==> config.mk <==
export PLATFORM = asap7
export DESIGN_NAME = clk_divider_bank
export DESIGN_NICKNAME = d
export VERILOG_FILES = /design/src/rtl/clk_divider_bank.sv
export SDC_FILE = /design/constraint.sdc
export NUM_CORES = 1
export LEC_CHECK = 0
export BUFFER_PORTS_ARGS = -buffer_cell BUFx3_ASAP7_75t_R
export CAP_MARGIN = 30
export CORE_MARGIN = 1
export CORE_UTILIZATION = 50
export CORNER = TC
export DETAILED_ROUTE_END_ITERATION = 12
export PLACE_DENSITY = 0.69
export SLEW_MARGIN = 0
export SYNTH_ARGS = -nofsm -noshare
export SYNTH_HDL_FRONTEND = slang
export SYNTH_SLANG_ARGS = --single-unit
export TNS_END_PERCENT = 100
==> constraint.sdc <==
# times in ps, capacitances in fF
create_clock -name clk -period 395 [get_ports clk]
set_input_delay 19.75 -clock clk [delete_from_list [all_inputs] [get_ports clk]]
set_output_delay 19.75 -clock clk [all_outputs]
set_load 1 [all_outputs]
==> src/rtl/clk_divider_bank.sv <==
`default_nettype none
// ============================================================================
//  Module   : clk_divider_bank
//  Purpose  : NUM_CH independent runtime-programmable clock dividers. Each
//             channel emits a registered divided clock (clk_out) and a
//             one-cycle rising-edge pulse (tick). Half-limits are written
//             into a shadow register and adopted only at the next toggle,
//             so a period is never truncated or stretched mid-flight.
//  Revision : 1.0 - initial release
// ============================================================================
module clk_divider_bank #(
  parameter int NUM_CH       = 4,
  parameter int CNT_W        = 16,
  parameter int DEFAULT_HALF = 1000
) (
  input  logic                      clk,
  input  logic                      reset,
  input  logic [NUM_CH-1:0]         en,
  input  logic                      cfg_wr,
  input  logic [$clog2(NUM_CH)-1:0] cfg_ch,
  input  logic [CNT_W-1:0]          cfg_half,
  output logic                      cfg_ack,
  input  logic                      resync,
  output logic [NUM_CH-1:0]         clk_out,
  output logic [NUM_CH-1:0]         tick
);

  localparam int               CH_W     = $clog2(NUM_CH);
  localparam logic [CNT_W-1:0] RST_HALF = CNT_W'(DEFAULT_HALF);

  // True when cfg_ch addresses an existing channel. With a power-of-two
  // channel count every encoding is valid, so no compare is needed.
  logic ch_ok;

  generate
    if (NUM_CH == (1 << CH_W)) begin : g_ch_full
      assign ch_ok = 1'b1;
    end else begin : g_ch_part
      assign ch_ok = (32'(cfg_ch) < NUM_CH);
    end
  endgenerate

  // Write acknowledge: one cycle after an accepted write.
  always_ff @(posedge clk) begin
    if (reset) begin
      cfg_ack <= 1'b0;
    end else begin
      cfg_ack <= cfg_wr & ch_ok;
    end
  end

  generate
    for (genvar i = 0; i < NUM_CH; i++) begin : g_ch
      logic [CNT_W-1:0] cnt;
      logic [CNT_W-1:0] act;
      logic [CNT_W-1:0] shd;
      logic [CNT_W-1:0] shd_nxt;
      logic             out_r;
      logic             tick_r;
      logic             wr_hit;
      logic             run;
      logic             at_lim;

      // A same-cycle write is folded into the shadow value before any
      // toggle or resync copies it into the active limit.
      assign wr_hit  = cfg_wr & ch_ok & (cfg_ch == CH_W'(i));
      assign shd_nxt = wr_hit ? cfg_half : shd;

      // A disabled channel that is currently high keeps counting so the
      // high half completes; it then parks low.
      assign run    = en[i] | out_r;
      assign at_lim = (cnt == act);

      // Per-channel divider: resync clears, otherwise count up to the
      // active limit and toggle, adopting the shadow limit at each toggle.
      always_ff @(posedge clk) begin
        if (reset) begin
          cnt    <= '0;
          act    <= RST_HALF;
          shd    <= RST_HALF;
          out_r  <= 1'b0;
          tick_r <= 1'b0;
        end else begin
          shd <= shd_nxt;
          if (resync) begin
            cnt    <= '0;
            act    <= shd_nxt;
            out_r  <= 1'b0;
            tick_r <= 1'b0;
          end else if (run) begin
            if (at_lim) begin
              cnt    <= '0;
              act    <= shd_nxt;
              out_r  <= ~out_r;
              tick_r <= ~out_r;
            end else begin
              cnt    <= cnt + CNT_W'(1);
              tick_r <= 1'b0;
            end
          end else begin
            cnt    <= '0;
            tick_r <= 1'b0;
          end
        end
      end

      assign clk_out[i] = out_r;
      assign tick[i]    = tick_r;
    end
  endgenerate

endmodule
`default_nettype wire

==> asap7_excerpts/config.mk <==
# Excerpt of asap7/config.mk
# A value set with ?= is a default, which the design's own settings replace.
export DONT_USE_CELLS          = *x1p*_ASAP7* *xp*_ASAP7*
export DONT_USE_CELLS          += SDF* ICG*
export IO_PLACER_H             ?= M4
export IO_PLACER_V             ?= M5
export MIN_ROUTING_LAYER       ?= M2
export MIN_CLK_ROUTING_LAYER   ?= M4
export MAX_ROUTING_LAYER       ?= M7
==> asap7_excerpts/tech.lef <==
# Excerpt of asap7/lef/asap7_tech_1x_201209.lef
LAYER M1
  TYPE ROUTING ;
  DIRECTION VERTICAL ;
  PITCH 0.036 ;
  WIDTH 0.018 ;
END M1
LAYER M2
  TYPE ROUTING ;
  DIRECTION HORIZONTAL ;
  WIDTH 0.018 ;
  PITCH 0.045 0.036 ;
END M2
LAYER M3
  TYPE ROUTING ;
  DIRECTION VERTICAL ;
  PITCH 0.036 ;
  WIDTH 0.018 ;
END M3
LAYER M4
  TYPE ROUTING ;
  DIRECTION HORIZONTAL ;
  PITCH 0.048 ;
  WIDTH 0.024 ;
END M4
LAYER M5
  TYPE ROUTING ;
  DIRECTION VERTICAL ;
  PITCH 0.048 ;
  WIDTH 0.024 ;
END M5
LAYER M6
  TYPE ROUTING ;
  DIRECTION HORIZONTAL ;
  PITCH 0.064 ;
  WIDTH 0.032 ;
END M6
LAYER M7
  TYPE ROUTING ;
  DIRECTION VERTICAL ;
  PITCH 0.064 ;
  WIDTH 0.032 ;
  TYPE ROUTING ;
  DIRECTION VERTICAL ;
END M7
# Excerpt of asap7/lef/asap7sc7p5t_28_R_1x_220121a.lef
SITE asap7sc7p5t
  CLASS CORE ;
  SIZE 0.054 BY 0.270 ;
END asap7sc7p5t
==> asap7_excerpts/setRC.tcl <==
# Excerpt of asap7/setRC.tcl
# kohm/um and fF/um, for estimates until the routed wires are extracted.
set_layer_rc -layer M2 -resistance 4.62311E-02 -capacitance 1.84542E-01
set_layer_rc -layer M3 -resistance 3.63251E-02 -capacitance 1.53955E-01
set_layer_rc -layer M4 -resistance 2.03083E-02 -capacitance 1.89434E-01
set_layer_rc -layer M5 -resistance 1.93005E-02 -capacitance 1.71593E-01
set_layer_rc -layer M6 -resistance 1.18619E-02 -capacitance 1.76146E-01
set_layer_rc -layer M7 -resistance 1.25311E-02 -capacitance 1.47030E-01
set_wire_rc -signal -resistance 3.23151E-02 -capacitance 1.73323E-01
set_wire_rc -clock -resistance 5.13971E-02 -capacitance 1.44549E-01
==> asap7_excerpts/cells.lib <==
/* Parts of the Liberty data used for synthesis and timing (excerpt, values as in the source).
   Cells: for some kinds of gate, the type with the most total area after synthesis of run 1. Some
   cells of the worst setup path after layout of run 1 are included. Delay tables are given for some
   arcs of that path, cut to the rows and columns near its slews and loads. Where several tables fit
   an arc's edges, the slowest sets its delay; tables that set no delay on this path are left out.
   The other tables are samples, cut to their first index points. All files have the units and
   conditions of the first. Everything else is left out. */
/* asap7/lib/NLDM/asap7sc7p5t_SEQ_RVT_TT_nldm_220123.lib */
library (asap7sc7p5t_SEQ_RVT_TT_nldm_220123) {
  delay_model : table_lookup;
  capacitive_load_unit (1,ff);
  leakage_power_unit : "1pW";
  time_unit : "1ps";
  voltage_unit : "1V";
  nom_temperature : 25;
  nom_voltage : 0.7;
  operating_conditions (PVT_0P7V_25C) {
    process : 1;
    temperature : 25;
    voltage : 0.7;
  }
  lu_table_template (delay_template_7x7) {
    variable_1 : input_net_transition;
    variable_2 : total_output_net_capacitance;
  }
  power_lut_template (passive_power_template_7x1) {
    variable_1 : input_transition_time;
  }
  cell (DFFHQNx1_ASAP7_75t_R) {
    area : 0.2916;
    leakage_power () {
      value : 229.737;
    }
    pin (QN) {
      direction : output;
      function : "IQN";
      timing () {
        related_pin : "CLK";
        timing_sense : non_unate;
        timing_type : rising_edge;
        cell_fall (delay_template_7x7) {
          index_1 ("10, 20, 40");
          index_2 ("1.44, 2.88, 5.76");
          values ( \
            "52.3665, 60.6831, 73.1098", \
            "55.6394, 63.9543, 76.3841", \
            "61.2689, 69.5821, 82.014" \
          );
        }
      }
    }
    pin (CLK) {
      direction : input;
      capacitance : 0.474736;
      rise_capacitance : 0.474467;
      fall_capacitance : 0.474736;
      internal_power () {
        when : "(!D * !QN)";
        fall_power (passive_power_template_7x1) {
          index_1 ("5, 10, 20");
          values ( \
            "0.573837, 0.570405, 0.564506" \
          );
        }
      }
    }
    pin (D) {
      direction : input;
      capacitance : 0.558822;
      rise_capacitance : 0.558822;
      fall_capacitance : 0.555706;
    }
    ff (IQN,IQNN) {
      clocked_on : "CLK";
      next_state : "!D";
    }
  }
}
/* asap7/lib/NLDM/asap7sc7p5t_SIMPLE_RVT_TT_nldm_211120.lib.gz */
library (asap7sc7p5t_SIMPLE_RVT_TT_nldm_211120) {
  lu_table_template (delay_template_7x7_x1) {
    variable_1 : input_net_transition;
    variable_2 : total_output_net_capacitance;
  }
  power_lut_template (power_template_7x7_x1) {
    variable_1 : input_transition_time;
    variable_2 : total_output_net_capacitance;
  }
  cell (AND2x2_ASAP7_75t_R) {
    area : 0.08748;
    leakage_power () {
      value : 149.786;
    }
    pin (Y) {
      direction : output;
      function : "(A * B)";
    }
    pin (A) {
      direction : input;
      capacitance : 0.483326;
      rise_capacitance : 0.483326;
      fall_capacitance : 0.470103;
    }
    pin (B) {
      direction : input;
      capacitance : 0.526322;
      rise_capacitance : 0.526025;
      fall_capacitance : 0.526322;
    }
  }
  cell (AND4x1_ASAP7_75t_R) {
    area : 0.10206;
    pin (Y) {
      direction : output;
      function : "(A * B * C * D)";
      timing () {
        related_pin : "D";
        timing_sense : positive_unate;
        timing_type : combinational;
        cell_rise (delay_template_7x7_x1) {
          index_1 ("40, 80, 160");
          index_2 ("0.72, 1.44");
          values ( \
            "34.6562, 38.8643", \
            "38.5655, 42.8539", \
            "44.3207, 48.7929" \
          );
        }
      }
    }
    pin (A) {
      direction : input;
      capacitance : 0.59462;
      rise_capacitance : 0.593463;
      fall_capacitance : 0.59462;
    }
    pin (B) {
      direction : input;
      capacitance : 0.552521;
      rise_capacitance : 0.552521;
      fall_capacitance : 0.541169;
    }
    pin (C) {
      direction : input;
      capacitance : 0.549304;
      rise_capacitance : 0.549304;
      fall_capacitance : 0.53609;
    }
    pin (D) {
      direction : input;
      capacitance : 0.567779;
      rise_capacitance : 0.567779;
      fall_capacitance : 0.554802;
    }
  }
  cell (NOR2x1_ASAP7_75t_R) {
    area : 0.08748;
    leakage_power () {
      value : 82.0628;
    }
    pin (Y) {
      direction : output;
      function : "(!A * !B)";
      internal_power () {
        related_pin : "B";
        rise_power (power_template_7x7_x1) {
          index_1 ("5, 10, 20");
          index_2 ("0.72, 1.44, 2.88");
          values ( \
            "0.228081, 0.232551, 0.235763", \
            "0.22085, 0.227728, 0.229636", \
            "0.215885, 0.21955, 0.223622" \
          );
        }
      }
    }
    pin (A) {
      direction : input;
      capacitance : 1.00136;
      rise_capacitance : 0.963743;
      fall_capacitance : 1.00136;
    }
    pin (B) {
      direction : input;
      capacitance : 1.01718;
      rise_capacitance : 1.01718;
      fall_capacitance : 1.01471;
    }
  }
  cell (OR5x1_ASAP7_75t_R) {
    area : 0.11664;
    pin (Y) {
      direction : output;
      function : "(A) + (B) + (C) + (D) + (E)";
      timing () {
        related_pin : "A";
        timing_sense : positive_unate;
        timing_type : combinational;
        cell_fall (delay_template_7x7_x1) {
          index_1 ("10, 20");
          index_2 ("2.88, 5.76");
          values ( \
            "49.4016, 61.2732", \
            "51.4692, 63.3391" \
          );
        }
      }
    }
    pin (A) {
      direction : input;
      capacitance : 0.516661;
      rise_capacitance : 0.516661;
      fall_capacitance : 0.515297;
    }
    pin (B) {
      direction : input;
      capacitance : 0.469667;
      rise_capacitance : 0.458156;
      fall_capacitance : 0.469667;
    }
    pin (C) {
      direction : input;
      capacitance : 0.468006;
      rise_capacitance : 0.456165;
      fall_capacitance : 0.468006;
    }
    pin (D) {
      direction : input;
      capacitance : 0.468636;
      rise_capacitance : 0.457041;
      fall_capacitance : 0.468636;
    }
    pin (E) {
      direction : input;
      capacitance : 0.505944;
      rise_capacitance : 0.493509;
      fall_capacitance : 0.505944;
    }
  }
  cell (XOR2x2_ASAP7_75t_R) {
    area : 0.16038;
    leakage_power () {
      value : 239.295;
    }
    pin (Y) {
      direction : output;
      function : "(A * !B) + (!A * B)";
      timing () {
        related_pin : "A";
        timing_sense : positive_unate;
        timing_type : combinational;
        when : "!B";
        cell_fall (delay_template_7x7_x1) {
          index_1 ("20, 40, 80");
          index_2 ("1.44, 2.88, 5.76");
          values ( \
            "30.7629, 34.3756, 40.287", \
            "37.2892, 40.904, 46.8308", \
            "47.2866, 51.0769, 57.1851" \
          );
        }
      }
    }
    pin (A) {
      direction : input;
      capacitance : 0.920837;
      rise_capacitance : 0.839147;
      fall_capacitance : 0.920837;
    }
    pin (B) {
      direction : input;
      capacitance : 0.972031;
      rise_capacitance : 0.972031;
      fall_capacitance : 0.964337;
    }
  }
}
---- After elaboration in Yosys (flattened, before gate mapping) ----
Cells that the tools add are included.
storage, ports and cells
  bits in registers ....................... 201
  bits of input ports ..................... 26
  output and inout port bits .............. 9
  word-level logic and storage cells ...... 94
cells by class
  add/sub/neg operators ................... 4
  eq/ne operators ......................... 7
  multiplexer cells ....................... 16
  bitwise operators ....................... 20
  reductions and logical operators ........ 26
operators by type and width
  kind                                                             count
  16-bit two-way mux                                               16
  16-bit by 1-bit adder with 16-bit output, second input constant  4
  16-bit == test                                                   4
  4-bit OR reduction                                               8
  2-bit AND reduction                                              8
  2-bit nonzero test                                               8
  1-bit inverter                                                   12
  1-bit AND                                                        4
  2-bit == test, second input constant                             2
  1-bit bitwise OR                                                 4
  2-bit by 1-bit == test with 1-bit output, second input constant  1
  2-bit zero test                                                  1
  2-bit OR reduction                                               1

---- Logic depth before layout (Yosys ltp) ----
Gate-level depths: netlist of run 1.
  word-level depth ........................ 6
  mapped depth ............................ 7

---- Least setup slack after synthesis of run 1 ----
OpenSTA, ideal clock, no wires.
  kind .................................... reg2reg
  start ................................... reg g_ch[0].cnt[0]
  end ..................................... reg g_ch[0].cnt[15]
  setup time .............................. 16.8 ps
  arrival ................................. 296.5 ps
  data required time ...................... 378.2 ps
  path slack .............................. 81.7 ps
  cell stages (with the launch flop) ...... 6
  period minus slack after synthesis ...... 313.3 ps
  path through ............................ DFFHQNx1 -> OR5x1 -> OR5x1 -> OR5x1 -> XOR2x2 -> AND2x2
on the way
  word-level cells in the longest chain between the ends .. 2
ends and longest elaborated chain
  element                                                                           RTL line  source
  from (decl)                                                                       54        logic [CNT_W-1:0] cnt;
  from (signal assigned)                                                            97        cnt <= cnt + CNT_W'(1);
  branches (longest 2 deep; another with 16-bit by 1-bit adder with 16-bit output)  -
Parallel ways; which one is timed is not known.
A chain may end at the register's enable or synchronous reset.

---- Worst setup path in the final report of run 1 ----
  start ................................... reg g_ch[0].cnt[8]
  end ..................................... reg g_ch[0].tick_r
on the way
  word-level cells in the longest chain between the ends .. 3
ends and longest elaborated chain
  element                              RTL line  source
  16-bit == test                       72        assign at_lim = (cnt == act);
  1-bit inverter (no source line)      -
  4-bit OR reduction (no source line)  -
  to (signal assigned)                 95        tick_r <= ~out_r;
  to (decl)                            59        logic tick_r;
Every way passes these cells.

---- Use of the excerpt's cells after synthesis of run 1 ----
cells by type
  library cell                   count  total area (um^2)
  DFFHQNx1                       201    58.612
  NOR2x1                         204    17.846
  XOR2x2                         80     12.830
  AND2x2                         80     6.998
  AND4x1                         17     1.735
  OR5x1                          13     1.516
  types not in the excerpt (18)  478    46.160
  all cells                      1073   145.698

---- Worst setup path after layout of run 1, arc by arc ----
With extracted wires. A load is pins plus wire; the timer also models wire resistance, so a delay can differ from the table's value at that load.
start of the path
  kind .................................... reg2reg
  clock arrival at the launching flip-flop .. 95.4 ps
arc by arc
  library cell  pins       edges         wire delay to the input (ps)  slew at the input (ps)  fanout  load capacitance (fF)  cell delay (ps)
  DFFHQNx1      CLK -> QN  rise -> fall  0.0                           15.6                    4       4.03                   67.3
  XOR2x2        A -> Y     fall -> fall  0.5                           43.9                    1       0.59                   36.1
  OR4x1         C -> Y     fall -> fall  0.0                           9.6                     1       0.74                   37.0
  OR5x1         A -> Y     fall -> fall  0.1                           13.9                    5       4.21                   55.5
  NOR2x1        A -> Y     fall -> rise  0.4                           42.3                    17      13.29                  68.5
  AND4x1        D -> Y     rise -> rise  1.0                           124.5                   1       0.64                   41.2
  BUFx2         A -> Y     rise -> rise  0.1                           15.1                    1       0.68                   18.8
at the end point
  arrival ................................. 422.0 ps
  data required time ...................... 477.9 ps
  path slack .............................. 55.9 ps

==> results.ini, run 1 <==
[run_status]
status=completed

[cts]
cts_resized=0
cts_tree=done
cts_setup_buffers=0
cts-root-buf=BUFx4
clock_sinks=201
cts.path.max_buffers=3
cts.clk_slew.worst_paths_ps=16
htree_levels=1
insertion_delay_ps=96
cts_buffers=24
hold_buffers=55

[detailed_routing]
drc=0
post_drt_wl_per_cell_um=2.07
wl_m3_um=1310
dr.pass1.iters=4
wl_m4_um=114
viasPerCell=7.19
routed_wl_um=2640
wl_m2_um=1150
antenna_left=0
first_iter_violations=226
vias=9170

[power_and_ir_drop]
power_density_mw_per_mm2=7850
leakagePower_nw=140
finalPower_w=0.00124
irDropWorstVdd_uv=2900

[hold_path]
worstHoldPathCells=5
hp-class=in -> reg

[sta]
fin_crit_ps=339
worst_pin_slew_ps=173
rsz0062_at_grt=false
slew_headroom_pct=46.0
hold_viol=0
drv_slew=0
setup_tns_ps=0
post-route-period-util_pct=85.8
final-setup-viol-count=0
fin_worst_skew_ps=6.96
clock.fmax_ghz=2.95

[worst_setup_path]
end_kind=flop
critPathMaxFanout=17
crit_start=g_ch[0].cnt[8]$_SDFF_PP0_
cp-start-kind=flop
cp-endpoint=g_ch[0].tick_r$_SDFF_PP0_
r2r_end=g_ch[0].tick_r$_SDFF_PP0_
reg2regPathDepth=6
arrival_ps=422
worstPathRequired_ps=478
critPathKind=reg -> reg
regToRegStartpoint=g_ch[0].cnt[8]$_SDFF_PP0_
r2r_setup_slack_ps=56

[synth]
synth_nets=1099
synth_seq_cells=201
synthDistinctLibCells=24
synth.area.top_cells=DFFHQNx1 40%, NOR2x1 12%, XOR2x2 8.8%
yosysSeqAreaShare_pct=40.2
yosysTopAreaCellShare_pct=40.2
synth_flop_cell=DFFHQNx1
yosys_warnings=1
synth_area_per_cell_um2=0.136
synth_top_area_cell=DFFHQNx1
ys_async_sr_fraction_pct=0
syn-cell-area_um2=146
synth_cells=1073

[global_routing]
grt_max_degree=55
grt_use_total_pct=8.73
globalRouteOverflowTotal=0
grt_pass1_vias=8390
grt_pass1_wl_um=4190

[floorplanning]
dieArea_um2=364
die_w_um=19.1
die_y_um=19.1
start_util_pct=51.2
core_area_um2=285
io_pins=35
rows=62

[place]
placed_cell_area_um2=148
port_buffers=34
dpl.hpwl_um=1810
gp_congestion=0.539

[final_layout]
final_cell_mix=204 x NOR2x1, 201 x DFFHQNx1, 80 x XOR2x2, 80 x AND2x2, 69 x BUFx2
area_delta_synth_final_pct=8.63
design_area_um2=158
layout.nets=1162
multi_input_comb_area_um2=79.7
drive_gt1_share_pct=33.9
ff_latch_area_um2=58.6
fill_cells=1419
utilization_pct=55.6
mostFrequentLayoutCell=NOR2x1
n_antenna_cell=0

[flow_run]
maxCapViolCount=0

-- worst max-delay path, cell delays in order (launching register included) --
cell and delay (ps):
DFFHQNx1 67, XOR2x2 36, OR4x1 37, OR5x1 55, NOR2x1 68, AND4x1 41
BUFx2 19
-- per-layer routing --
layer  vias up  part of all wire, %  GRT usage, %
M3         300                   50          17.9
M1        3773                    -             -
M7           -                    0             0
M2        5044                   43          21.1
M5           0                  2.7          1.88
M6           0                    0             0
M4          53                  4.3          1.50
-- registers in the layout (all words and copies together) (netlist names) --
| signal | count |
|---|---|
| g_ch.act | 64 |
| g_ch.cnt | 64 |
| g_ch.shd | 64 |
| g_ch.tick_r | 4 |
| cfg_ack | 1 |
| g_ch.out_r | 4 |
-- synth_stat cells (28+ instances only) --
cell and instances:
NOR2x1 204, DFFHQNx1 201, AND2x2 80, XOR2x2 80
BUFx2 59, AND3x1 49, AO21x1 46, INVx1 46
OA21x2 41, AO221x1 40, OR4x1 39, NAND2x1 38
OR2x2 37, OR3x1 28
-- worst min path at each step --
stage          slack [ps]                          to          from
2_1_floorplan          23   g_ch[0].tick_r$_SDFF_PP0_         en[0]
3_3_place_gp           41   g_ch[0].tick_r$_SDFF_PP0_         en[0]
3_5_place_dp           41   g_ch[0].tick_r$_SDFF_PP0_         en[0]
4_1_cts             0.008  g_ch[3].shd[15]$_SDFF_PP0_  cfg_half[15]
5_1_grt              -0.1  g_ch[3].shd[14]$_SDFF_PP0_  cfg_half[14]
6_report                5  g_ch[3].shd[14]$_SDFF_PP0_  cfg_half[14]
-- kinds of logic after synthesis --
kind of cell | Yosys count | synth area share, %
AO/OA/AOI/OAI | 165 | 14.1
AND/OR/NAND/NOR | 512 | 31.8
XOR/XNOR | 80 | 8.81
buffers and inverters | 115 | 5.09
flip-flops | 201 | 40.2
-- metrics by stage --
stage                     worst slack, ps  hold WS (ps)  instances
final                                55.9          4.59       1276
after global routing                 40.4        -0.113       1276
after CTS                            55.6       0.00819       1270
after detailed placement             67.7          41.3       1173
after global placement               71.2          40.9       1173
after floorplan                      81.7          22.5       1073
-- power by group --
part	switching (W)	leakage (nW)	internal, W
combinational	0.0000691	88.2	0.0000566
sequential	0.00000979	44.0	0.000626
clock	0.000210	7.67	0.000270
total	0.000289	140	0.000953
-- layout make-up --
type                    instances  area share [%]
multi-input cells             757            50.3
clock buffers                  41            3.69
well taps                     124            2.28
flip-flops and latches        201            37.0
repair buffers                106            5.33
inverters                      46            1.27
clock inverters                 1          0.0461
No activity file was read; power rests on OpenSTA's default activity.
==> run 2: changes to the inputs <==
- CORE_UTILIZATION: 50 -> 41
- PLACE_DENSITY: 0.69 -> default
==> run 2 against run 1 <==
Effect of this change: power rose by 1.1%; routed wire length rose by 7.1%; clock skew rose by 1.3 ps; clock power rose by 2%; global-route usage fell by 0.95 points; largest cell class unchanged; largest power group unchanged.
==> results.ini, run 2 (synthesis results as in run 1) <==
[detailed_routing]
antenna_left=0
first_iter_violations=197
drc=0
post_drt_wl_per_cell_um=2.18
viasPerCell=7.23
routed_wl_um=2830
vias=9359
dr.pass1.iters=4

[place]
placed_cell_area_um2=149
dpl.hpwl_um=1880
port_buffers=34
place_inst=1191
gp_congestion=0.542

[sta]
slew_headroom_pct=45.4
fin_worst_skew_ps=8.30
setup_tns_ps=0
worst_pin_slew_ps=175
fin_crit_ps=345
rsz0062_at_grt=false
drv_slew=0
post-route-period-util_pct=87.4
hold_viol=0
clock.fmax_ghz=2.90
final-setup-viol-count=0

[final_layout]
n_antenna_cell=0
layout.cells.non_filler=1295
final_cell_mix=204 x NOR2x1, 201 x DFFHQNx1, 80 x XOR2x2, 80 x AND2x2, 71 x BUFx2
design_area_um2=159
top_regs=g_ch.act (64), g_ch.cnt (64), g_ch.shd (64)
area_delta_synth_final_pct=9.11
mostFrequentLayoutCell=NOR2x1
drive_gt1_share_pct=34.2
layout.nets=1165

[worst_setup_path]
end_kind=flop
worstPathRequired_ps=479
reg2regPathDepth=6
critPathKind=reg -> reg
cp-start-kind=flop
arrival_ps=430
critPathMaxFanout=17

[cts]
cts-root-buf=BUFx4
clock_sinks=201
htree_levels=1
cts_resized=0
hold_buffers=58
insertion_delay_ps=99
cts_setup_buffers=0
cts.clk_slew.worst_paths_ps=15
cts.path.max_buffers=3
cts_tree=done
cts_buffers=26

[power_and_ir_drop]
p_int_w=0.000957
switchingPower_w=0.000299
switching_share_pct=23.8
irDropWorstVdd_uv=2520
leakagePower_nw=141
clockPowerShare_pct=39.3
seqPwrFrac_pct=50.7
pwr-share-comb_pct=10.1
power_density_mw_per_mm2=7900

[floorplanning]
rows=69
io_pins=35
dieArea_um2=435
start_util_pct=41.6
die_w_um=20.9
core_area_um2=350
die_y_um=20.9

[global_routing]
grt_pass1_vias=8550
grt_pass1_wl_um=4450
grt_max_degree=36
globalRouteOverflowTotal=0
grt_use_total_pct=7.78

[hold_path]
hp-class=in -> reg
worstHoldPathCells=4

[run_status]
status=completed

[flow_run]
maxCapViolCount=0

==> run 2: changes by cell type in the layout (fill, tap and decap cells not counted), moves of 2 or more <==
cell | before | now
BUFx2 | 69 | 71
BUFx10 | 2 | 0
BUFx8 | 22 | 24
BUFx3 | 44 | 49
==> run 2: path summary, 6_finish.rpt <==
check	slack, ps	end	startpoint
max reg2reg	50	g_ch[0].tick_r$_SDFF_PP0_	g_ch[0].cnt[5]$_SDFF_PP0_
min reg2reg	65	g_ch[1].tick_r$_SDFF_PP0_	g_ch[1].out_r$_SDFFE_PP0P_
max	50	g_ch[0].tick_r$_SDFF_PP0_	g_ch[0].cnt[5]$_SDFF_PP0_
min	4	cfg_ack$_SDFF_PP0_	cfg_wr
==> run 2: critical path: stages, from the launching register on <==
cell,delay [ps]
DFFHQNx1,70
XOR2x2,35
OR4x1,37
OR5x1,55
NOR2x1,69
AND4x1,42
BUFx2,19
==> run 2: layout make-up <==
cell class / count / area [um^2]
Fill cell: 1746 / 191
Multi-Input combinational cell: 757 / 79.7
Sequential cell: 201 / 58.6
Clock buffer: 45 / 6.04
Clock inverter: 1 / 0.102
Tap cell: 138 / 4.02
Timing Repair Buffer: 107 / 8.51
Inverter: 46 / 2.01
==> run 2: per-layer routing <==
metal  vias up  wire, um  GRT usage (%)
M1        3781         -              -
M2        5212      1270           19.8
M3         309      1340           15.2
M4          57       152           1.39
M5           0        68           1.40
M6           0         0              0
M7           -         0              0
==> run 2: through the flow <==
step	total power, W	utilization (%)	setup slack [ps]	hold slack [ps]
6_report	0.00126	45.4	49.8	4.30
5_1_grt	0.00129	45.4	38.1	0.344
4_1_cts	0.00126	45.4	52.2	0.239
3_5_place_dp	0.000772	42.4	65.2	40.9
3_3_place_gp	0.000772	42.4	67.7	39.8
2_1_floorplan	0.000753	-	81.7	22.5
==> run 2: power by group through the flow <==
stage	clock, W	sequential [W]	combinational, W
finish	0.000493	0.000636	0.000126
global route	0.000521	0.000636	0.000133
CTS	0.000500	0.000637	0.000127
detailed placement	0	0.000655	0.000116
global placement	0	0.000655	0.000116
floorplan	0	0.000654	0.0000997
==> run 3: changes to the inputs <==
- CELL_PAD_IN_SITES_DETAIL_PLACEMENT: default -> 2
- CELL_PAD_IN_SITES_GLOBAL_PLACEMENT: default -> 2
- PLACE_DENSITY_LB_ADDON: default -> 0.1
==> run 3 against run 2 <==
Effect of this change: utilization is 0.52 points higher; routed wire length is 13% higher; critical path depth stayed put; cell area is 1.2% higher; sequential share of layout area is 0.42 points lower; sequential cell count stayed put; register-to-register slack better by 6 ps.
==> results.ini, run 3 (synthesis results as in run 1) <==
[run_status]
status=completed

[sta]
drv_slew=0
rsz0062_at_grt=false
clock.fmax_ghz=2.95
fin_worst_skew_ps=6.91
worst_pin_slew_ps=181
hold_slack_ps=6.38
hold_viol=0
post-route-period-util_pct=86.0
final-setup-viol-count=0
slew_headroom_pct=43.4
fin_ws_ps=55.5
fin_crit_ps=340
setup_tns_ps=0

[worst_setup_path]
cp-start-kind=flop
end_kind=flop
critPathKind=reg -> reg
critPathMaxFanout=16
crit_start=g_ch[0].cnt[5]$_SDFF_PP0_
worstPathRequired_ps=481
regToRegStartpoint=g_ch[0].cnt[5]$_SDFF_PP0_
arrival_ps=425
crit_chain=XOR2x2 > OR4x1 > OR5x1 > NOR2x1 > AND4x1 > BUFx2
critPathSlowestCell=DFFHQNx1
critPathMaxStageDelay_ps=70

[floorplanning]
core_area_um2=350
die_w_um=20.9
start_util_pct=41.6
io_pins=35
rows=69
die_y_um=20.9
dieArea_um2=435

[place]
dpl.hpwl_um=2110
gp_congestion=0.544
port_buffers=34
preCtsSetupSlack_ps=63.9
place_inst=1190

[final_layout]
area_delta_synth_final_pct=10.4
mostFrequentLayoutCell=NOR2x1
layout.nets=1179
top_regs=g_ch.act (64), g_ch.cnt (64), g_ch.shd (64)
layout.cells.non_filler=1310
final_cell_mix=204 x NOR2x1, 201 x DFFHQNx1, 81 x BUFx2
drive_gt1_share_pct=35.1
n_antenna_cell=0
utilization_pct=45.9

[power_and_ir_drop]
irDropWorstVdd_uv=3440
power_density_mw_per_mm2=8180
leakagePower_nw=143

[detailed_routing]
post_drt_wl_per_cell_um=2.44
wl_m3_um=1510
viasPerCell=7.18
dr.pass1.iters=4
antenna_left=0
routed_wl_um=3200
wl_m4_um=136
first_iter_violations=167
drc=0
vias=9400
wl_m2_um=1470

[cts]
htree_levels=1
cts_buffers=26
cts-root-buf=BUFx4
cts.path.max_buffers=3
cts_tree=done
cts_setup_buffers=0
cts.clk_slew.worst_paths_ps=15
insertion_delay_ps=100
clock_sinks=201

[hold_path]
hp-start=en[3]
hp-class=in -> reg

[global_routing]
grt_max_degree=44
grt_pass1_vias=9154
grt_use_total_pct=8.87
grt_pass1_wl_um=4950
globalRouteOverflowTotal=0

[flow_run]
maxCapViolCount=0

## run 3: changes by cell type in the layout (fill, tap and decap cells not counted), sizes merged
cell,before,now
BUF,152,167
## run 3: final timing paths
| kind | slack [ps] | endpoint | depth (start not counted) |
|---|---|---|---|
| hold / removal | 6 | g_ch[3].out_r$_SDFFE_PP0P_ | 6 |
| setup / recovery | 55 | g_ch[0].tick_r$_SDFF_PP0_ | 6 |
| hold reg to reg | 67 | g_ch[2].tick_r$_SDFF_PP0_ | 1 |
| setup reg to reg | 55 | g_ch[0].tick_r$_SDFF_PP0_ | 6 |
## run 3: power by group
part | switching [W] | internal [W] | total, W
Clock | 0.000225 | 0.000324 | 0.000549
Sequential | 0.00000989 | 0.000626 | 0.000636
Combinational | 0.0000722 | 0.0000584 | 0.000131
Total | 0.000307 | 0.00101 | 0.00132
## run 3: critical path: cells and delay by family, from the launching register on
kind / cells / cell delay [ps]
flip-flops: 1 / 70
XOR/XNOR: 1 / 35
buffers and inverters: 1 / 19
AND/OR/NAND/NOR: 4 / 200
## run 3: repair_timing
action,4_1_cts,5_1_grt
endpoints found under the hold margin,106,7
hold buffers,70,3
gates resized for setup,0,0
## run 3: routing by layer
layer / part of all wire (%) / track usage, % / up-vias
M3: 47 / 17.9 / 232
M2: 46 / 21.9 / 5304
M4: 4.3 / 1.64 / 54
M1: - / - / 3810
M6: 0 / 0 / 0
M7: 0 / 0 / -
M5: 2.4 / 1.57 / 0
## run 3: cell type report
| type | instances | area [um^2] |
|---|---|---|
| clock inverter | 1 | 0.0729 |
| sequential | 201 | 58.6 |
| multi-input combinational | 757 | 79.7 |
| clock buffer | 46 | 6.90 |
| fill | 2158 | 189 |
| inverter | 46 | 2.01 |
| timing repair buffer | 121 | 9.52 |
| tap | 138 | 4.02 |
## run 3: metrics by stage
stage | area, um^2 | power (W)
floorplan | 146 | 0.000753
global placement | 149 | 0.000773
detailed placement | 149 | 0.000773
CTS | 161 | 0.00133
global route | 161 | 0.00135
finish | 161 | 0.00132
